==> src/rtl/mem_bus_responder_pkg.sv <==
`default_nettype none
// ============================================================================
// Module   : mem_bus_responder_pkg
// Brief    : Shared types and constants for the memory bus responder:
//            transfer state encoding and burst length.
// Revision : 1.0 - initial release
// ============================================================================
package mem_bus_responder_pkg;

    // Transfer sequencing states
    typedef enum logic [1:0] {
        ST_IDLE = 2'd0,
        ST_WAIT = 2'd1,
        ST_XFER = 2'd2,
        ST_DONE = 2'd3
    } state_t;

    // Number of bytes moved by a burst request
    localparam int BURST_LEN = 4;

    // Index of the final byte of a transfer (burst -> 3, single -> 0)
    function automatic logic [1:0] last_byte_idx(input logic burst);
        return burst ? 2'(BURST_LEN - 1) : 2'd0;
    endfunction

endpackage
`default_nettype wire

==> src/rtl/mem_bus_responder_byte_ram.sv <==
`default_nettype none
// ============================================================================
// Module   : byte_ram
// Brief    : Byte-wide storage array, synchronous write, asynchronous read.
//            Contents are not initialised and survive reset.
// Revision : 1.0 - initial release
// ============================================================================
module byte_ram #(
    parameter int ADDR_BITS = 8
) (
    input  logic                 Clock,
    input  logic                 wr_en,
    input  logic [ADDR_BITS-1:0] addr,
    input  logic [7:0]           wr_data,
    output logic [7:0]           rd_data
);

    localparam int DEPTH = 1 << ADDR_BITS;

    logic [7:0] mem [0:DEPTH-1];

    // Store one byte on the rising edge when the write enable is high
    always_ff @(posedge Clock) begin
        if (wr_en) begin
            mem[addr] <= wr_data;
        end
    end

    assign rd_data = mem[addr];

endmodule
`default_nettype wire

==> src/rtl/mem_bus_responder.sv <==
`default_nettype none
// ============================================================================
// Module   : mem_bus_responder
// Brief    : Memory bus slave. Accepts single-byte or 4-byte burst requests,
//            inserts WAIT_CYCLES wait states, moves one byte per cycle to or
//            from a byte RAM and signals completion with a one-cycle pulse.
// Revision : 1.0 - initial release
// ============================================================================
module mem_bus_responder
    import mem_bus_responder_pkg::*;
#(
    parameter int WAIT_CYCLES = 1,
    parameter int ADDR_BITS   = 8
) (
    input  logic        Clock,
    input  logic        Reset,
    input  logic        Req_CS,
    input  logic        Req_WR,
    input  logic        Req_Burst,
    input  logic [15:0] Req_Addr,
    input  logic [31:0] Req_WData,
    output logic [31:0] Rsp_RData,
    output logic        Rsp_Valid,
    output logic        Busy
);

    localparam logic [3:0] WAIT_INIT = 4'(WAIT_CYCLES);

    state_t                 state;
    logic [3:0]             wait_cnt;
    logic [1:0]             byte_idx;
    logic [1:0]             last_idx;
    logic [ADDR_BITS-1:0]   addr_q;
    logic [31:0]            wdata_q;
    logic                   wr_q;

    logic                   ram_wr_en;
    logic [ADDR_BITS-1:0]   ram_addr;
    logic [7:0]             ram_wr_data;
    logic [7:0]             ram_rd_data;

    // Address bits above ADDR_BITS are intentionally ignored
    logic                   unused_addr_bits;
    assign unused_addr_bits = ^Req_Addr;

    // Current byte address wraps naturally within the ADDR_BITS-wide array
    assign ram_addr    = addr_q + ADDR_BITS'(byte_idx);
    assign ram_wr_en   = (state == ST_XFER) && wr_q;
    assign ram_wr_data = wdata_q[{byte_idx, 3'b000} +: 8];

    byte_ram #(
        .ADDR_BITS (ADDR_BITS)
    ) u_ram (
        .Clock   (Clock),
        .wr_en   (ram_wr_en),
        .addr    (ram_addr),
        .wr_data (ram_wr_data),
        .rd_data (ram_rd_data)
    );

    // Request sequencer: accept, wait states, byte transfer, completion pulse
    always_ff @(posedge Clock or posedge Reset) begin
        if (Reset) begin
            state     <= ST_IDLE;
            wait_cnt  <= 4'd0;
            byte_idx  <= 2'd0;
            last_idx  <= 2'd0;
            addr_q    <= '0;
            wdata_q   <= 32'd0;
            wr_q      <= 1'b0;
            Rsp_RData <= 32'd0;
            Rsp_Valid <= 1'b0;
            Busy      <= 1'b0;
        end else begin
            Rsp_Valid <= 1'b0;
            case (state)
                ST_IDLE: begin
                    if (!Req_CS) begin
                        addr_q    <= Req_Addr[ADDR_BITS-1:0];
                        wdata_q   <= Req_WData;
                        wr_q      <= Req_WR;
                        last_idx  <= last_byte_idx(Req_Burst);
                        byte_idx  <= 2'd0;
                        // Cleared so single reads have zero upper bytes and
                        // writes report zero data
                        Rsp_RData <= 32'd0;
                        Busy      <= 1'b1;
                        if (WAIT_CYCLES == 0) begin
                            state <= ST_XFER;
                        end else begin
                            state    <= ST_WAIT;
                            wait_cnt <= WAIT_INIT;
                        end
                    end
                end
                ST_WAIT: begin
                    if (wait_cnt <= 4'd1) begin
                        wait_cnt <= 4'd0;
                        state    <= ST_XFER;
                    end else begin
                        wait_cnt <= wait_cnt - 4'd1;
                    end
                end
                ST_XFER: begin
                    if (!wr_q) begin
                        Rsp_RData[{byte_idx, 3'b000} +: 8] <= ram_rd_data;
                    end
                    if (byte_idx == last_idx) begin
                        state     <= ST_DONE;
                        Rsp_Valid <= 1'b1;
                    end else begin
                        byte_idx <= byte_idx + 2'd1;
                    end
                end
                ST_DONE: begin
                    state <= ST_IDLE;
                    Busy  <= 1'b0;
                end
                default: begin
                    state <= ST_IDLE;
                    Busy  <= 1'b0;
                end
            endcase
        end
    end

endmodule
`default_nettype wire

==> config.mk <==
export PLATFORM = ihp-sg13g2
export DESIGN_NAME = mem_bus_responder
export DESIGN_NICKNAME = d
export VERILOG_FILES = /design/src/rtl/mem_bus_responder_pkg.sv /design/src/rtl/mem_bus_responder_byte_ram.sv /design/src/rtl/mem_bus_responder.sv
export SDC_FILE = /design/constraint.sdc
export NUM_CORES = 2
export LEC_CHECK = 0
export BUFFER_PORTS_ARGS = -buffer_cell sg13g2_buf_2
export CAP_MARGIN = 20
export CELL_PAD_IN_SITES_DETAIL_PLACEMENT = 1
export CELL_PAD_IN_SITES_GLOBAL_PLACEMENT = 1
export CORE_AREA = 20 20 846 849
export DETAILED_ROUTE_END_ITERATION = 8
export DIE_AREA = 0 0 866 869
export MAX_ROUTING_LAYER = Metal4
export PLACE_DENSITY = 0.62
export SLEW_MARGIN = 20
export SYNTH_ARGS = -nofsm -noshare
export SYNTH_HDL_FRONTEND = slang
export SYNTH_SLANG_ARGS = --single-unit
==> constraint.sdc <==
create_clock -name Clock -period 2.1 [get_ports Clock]
set_input_delay 0.105 -clock Clock [delete_from_list [all_inputs] [get_ports Clock]]
set_output_delay 0.105 -clock Clock [all_outputs]
set_load 0.005 [all_outputs]
==> summary.md <==
| Metric | Value |
|---|---|
| Skew-Pair Late Insertion Delay | ~0.52 ns |
| Setup violations, final | ~850 |
| Drt first-iter violations | about 4,700 |
| Die X | between 800 and 900 um |
| Hold endpoint | addr_q[3] |
| Mean post-synth cell area | roughly 18 um2 |
| Largest area contributor in the netlist | dfrbpq_1 |
| Total Die Area | roughly 0.75 mm2 |
| GP Congestion | between 0.5 and 0.6 |
| CTS tree | built |
| # port buffers | a little under 80 |
| Nets@finish | around 15,000 |
| Via/cell ratio | approximately 6.0 |
| Violated checks | fanout limit, setup timing |
| CTS root buffer | buf_16 |
| Worst clock skew | 0.0303 ns |
| Final routed DRC violation total | 0 |
| Max cap viols | 0 |
| Setup crit end kind | flip-flop |
| PwrDens | approximately 700 mW/mm2 |
| Setup ws final | -0.813 ns |
| Minimum clock period | just under 3 ns |
| Distinct cell type count after synthesis | 34 |
| Count leader, synth | nand2_1 |
| Clock Path Buffers | 4 |
| Cell area after synthesis | 0.197 mm2 |
| Setup total negative slack | -52.92 ns |
| Hpwl dp | between 400 and 500 mm |
| Deepest level of the CTS H-tree | 6 |
| Crit path largest cell delay | ~0.46 ns |
| Total Routed Length | 574 mm |
| Max Clk Rate | approximately 340 MHz |
| R2R Setup Slk | -0.81 ns |
| Register area share after synthesis | 0.530 |
| Hold crit path type | in -> reg |
| Critical path class | reg -> reg |
| Worst Max-Slew Pin Slew | 0.503 ns |
| Crit Path Max Fanout | 8 |
| Layout area overhead | 29.6% |
| WL/cell | approximately 38 um |
| Share of the synthesized area in the top cell type | 0.530 |
| Hold path depth | 4 |
| Max_slew headroom | 0.800 |
| Vias in the first global route | a little under 100k |
| CP arrival | 3.29 ns |
| Final hold vios | 0 |
| Maximum VDD drop | roughly 0.046 V |
| First-pass DRT Iterations | 5 |
| Placement Rows | 218 |
| DP Area | roughly 0.23 mm2 |
| R2R cell count | 16 |
| Crit-path leading delay family | buffers and inverters |
| Final slew viol count | 0 |
| Vias post-DR | slightly above 90,000 |
| # fillers | roughly 46,000 |
| I/O pins | 87 |
| FF+latch count, synth | around 2,100 |
| Setup crit start kind | flip-flop |
| Antenna violations before repair | 7 |
| CTS sink cnt | around 2,100 |
| FF-to-FF End | Rsp_RData[1] |
| Reg2Reg Launch Point | addr_q[1] |
| Total area of sequential cells | between 0.1 and 0.15 mm2 |
| Post-Synthesis Cells | around 11,000 |
| Crit share post-route | 1.39 |
| WL Metal3 | 267 mm |
| Crit path cell chain | xor2_1, buf_8, buf_4, buf_16, buf_2, mux2_1, nand2_1, a21oi_1, or4_1, buf_4, a22oi_1, buf_2, nand2_1, nor4_2, buf_8, o21ai_1 |
| Static Leakage | about 27,000 nW |
| Synth cell count leaders | 2,507 x nand2_1, 2,132 x dfrbpq_1, 1,915 x o21ai_1 |
| Yosys warning count | 1 |
| DR WL Metal4 | ~15 mm |
| Run status | finished, violations left |
| Worst Path Buf+Inv | 7 |
| Antenna Nets Post-Route | 0 |
| First-pass GRT wire length | 815 mm |
| Unrepaired setup endpoints after global routing | yes |
| Starting Density | 0.290 |
| Max-fanout violation count | 5 |
| Metal2 WL | between 200 and 300 mm |
| Die Y | about 870 um |
| # Taps | 0 |
| Critical Path RT | approximately 2.5 ns |
| Largest net degree at the start of global routing | 17 |
| Global Route Usage Sum | 0.130 |
| Final instance area | 0.256 mm2 |
| Top cells by area, synth | dfrbpq_1 53%, nand2_1 9.2%, o21ai_1 8.8% |
| Clock transition at the registers of the reported paths | 0.03 ns |
| Hold path startpoint | Req_Addr[3] |
| Core footprint | ~0.68 mm2 |
| Total gr overflow | 0 |
| Critical Path Slowest Stage Cell | nor4_2 |
| Share of cells above drive strength 1 | 0.162 |
| Ys flop type | dfrbpq_1 |
| Area of the multi-input gates | approximately 0.077 mm2 |
| Num CTS Buffers | 336 |
==> cell families after synthesis <==
kind of cell,after synthesis,share of synthesized area
AO/OA/AOI/OAI,2763,0.131
XOR/XNOR,7,0.000515
buffers and inverters,1343,0.0832
flip-flops,2132,0.530
multiplexers,910,0.0869
other,1,0.0000368
AND/OR/NAND/NOR,4106,0.169
==> placed cells by master, fill, tap and decap left out, types with 17 or more instances in the layout <==
| cell type | count |
|---|---|
| a21o_1 | 17 |
| a21oi_1 | 499 |
| a21oi_2 | 17 |
| a22oi_1 | 299 |
| buf_1 | 914 |
| buf_16 | 515 |
| buf_2 | 593 |
| buf_4 | 613 |
| buf_8 | 576 |
| dfrbpq_1 | 2128 |
| dlygate4sd3_1 | 82 |
| inv_1 | 24 |
| mux2_1 | 876 |
| mux4_1 | 31 |
| nand2_1 | 2426 |
| nand2_2 | 81 |
| nand2b_1 | 35 |
| nand3_1 | 805 |
| nand4_1 | 252 |
| nor2_1 | 187 |
| nor2_2 | 49 |
| nor2b_1 | 80 |
| nor3_1 | 26 |
| nor4_1 | 32 |
| o21ai_1 | 1915 |
| or4_1 | 65 |
| tiehi | 2048 |
==> worst max path at each step <==
stage,from,to,slack (ns),cells past startpoint
after global routing,addr_q[1],Rsp_RData[25],-0.98,15
after CTS,byte_idx[1],Rsp_RData[1],-0.80,16
after floorplan,byte_idx[0],Rsp_RData[14],0.25,15
after global placement,addr_q[1],Rsp_RData[1],-1.05,15
after detailed placement,byte_idx[1],Rsp_RData[1],-1.34,15
final,addr_q[1],Rsp_RData[1],-0.81,16
==> through the flow <==
stage | hold WS [ns] | utilization | instances | power (mW) | setup WS [ns]
2_1_floorplan | 0.201 | - | 13309 | 99.5 | 0.248
3_3_place_gp | 0.271 | 0.341 | 14701 | 133 | -1.05
3_5_place_dp | 0.273 | 0.341 | 14705 | 134 | -1.34
4_1_cts | 0.0125 | 0.374 | 15252 | 178 | -0.799
5_1_grt | 0.0322 | 0.376 | 15283 | 186 | -0.977
6_report | 0.203 | 0.376 | 15285 | 179 | -0.813
==> cell type report <==
type / count / share of cell area
diodes: 2 / 0.0000426
clock buffers: 390 / 0.0691
clock inverters: 1 / 0.0000213
inverters: 23 / 0.000490
multi-input cells: 7786 / 0.301
flip-flops and latches: 2132 / 0.409
tie cells: 2048 / 0.0581
repair buffers: 2903 / 0.162
==> registers in the layout, summed over array words and instances (netlist names) <==
| register | cells |
|---|---|
| byte_idx | 2 |
| wait_cnt | 4 |
| last_idx | 1 |
| addr_q | 8 |
| wr_q | 1 |
| state | 2 |
| Rsp_RData | 32 |
| u_ram.mem | 2048 |
| Rsp_Valid | 1 |
| Busy | 1 |
| wdata_q | 32 |
==> routing by layer <==
| metal | vias up | track usage | part of all wire |
|---|---|---|---|
| Metal1 | 46712 | - | - |
| Metal2 | 43881 | 0.221 | 0.51 |
| Metal3 | 1604 | 0.161 | 0.46 |
| Metal4 | 0 | 0.00189 | 0.026 |
| Metal5 | - | - | 0 |
==> worst min-delay path, cell delays in order <==
cell           delay [ns]
dlygate4sd3_1        0.36
buf_2                0.12
nand2_1              0.05
o21ai_1              0.04
==> power breakdown <==
group          internal, mW  total (mW)  switching [mW]
clock                  26.9        40.9            13.9
combinational          30.1        69.7            39.6
sequential             65.3        68.3            2.96
total                   122         179            56.5
==> timing repair <==
action	4_1_cts	5_1_grt
setup buffers	80	39
hold buffers	82	0
gates resized for setup	391	148
endpoints found under the setup margin	2069	2053
pin swaps	129	64
gates cloned	0	0
hold endpoints to repair	50	0
Note: power is estimated with default switching activity, not from simulation.
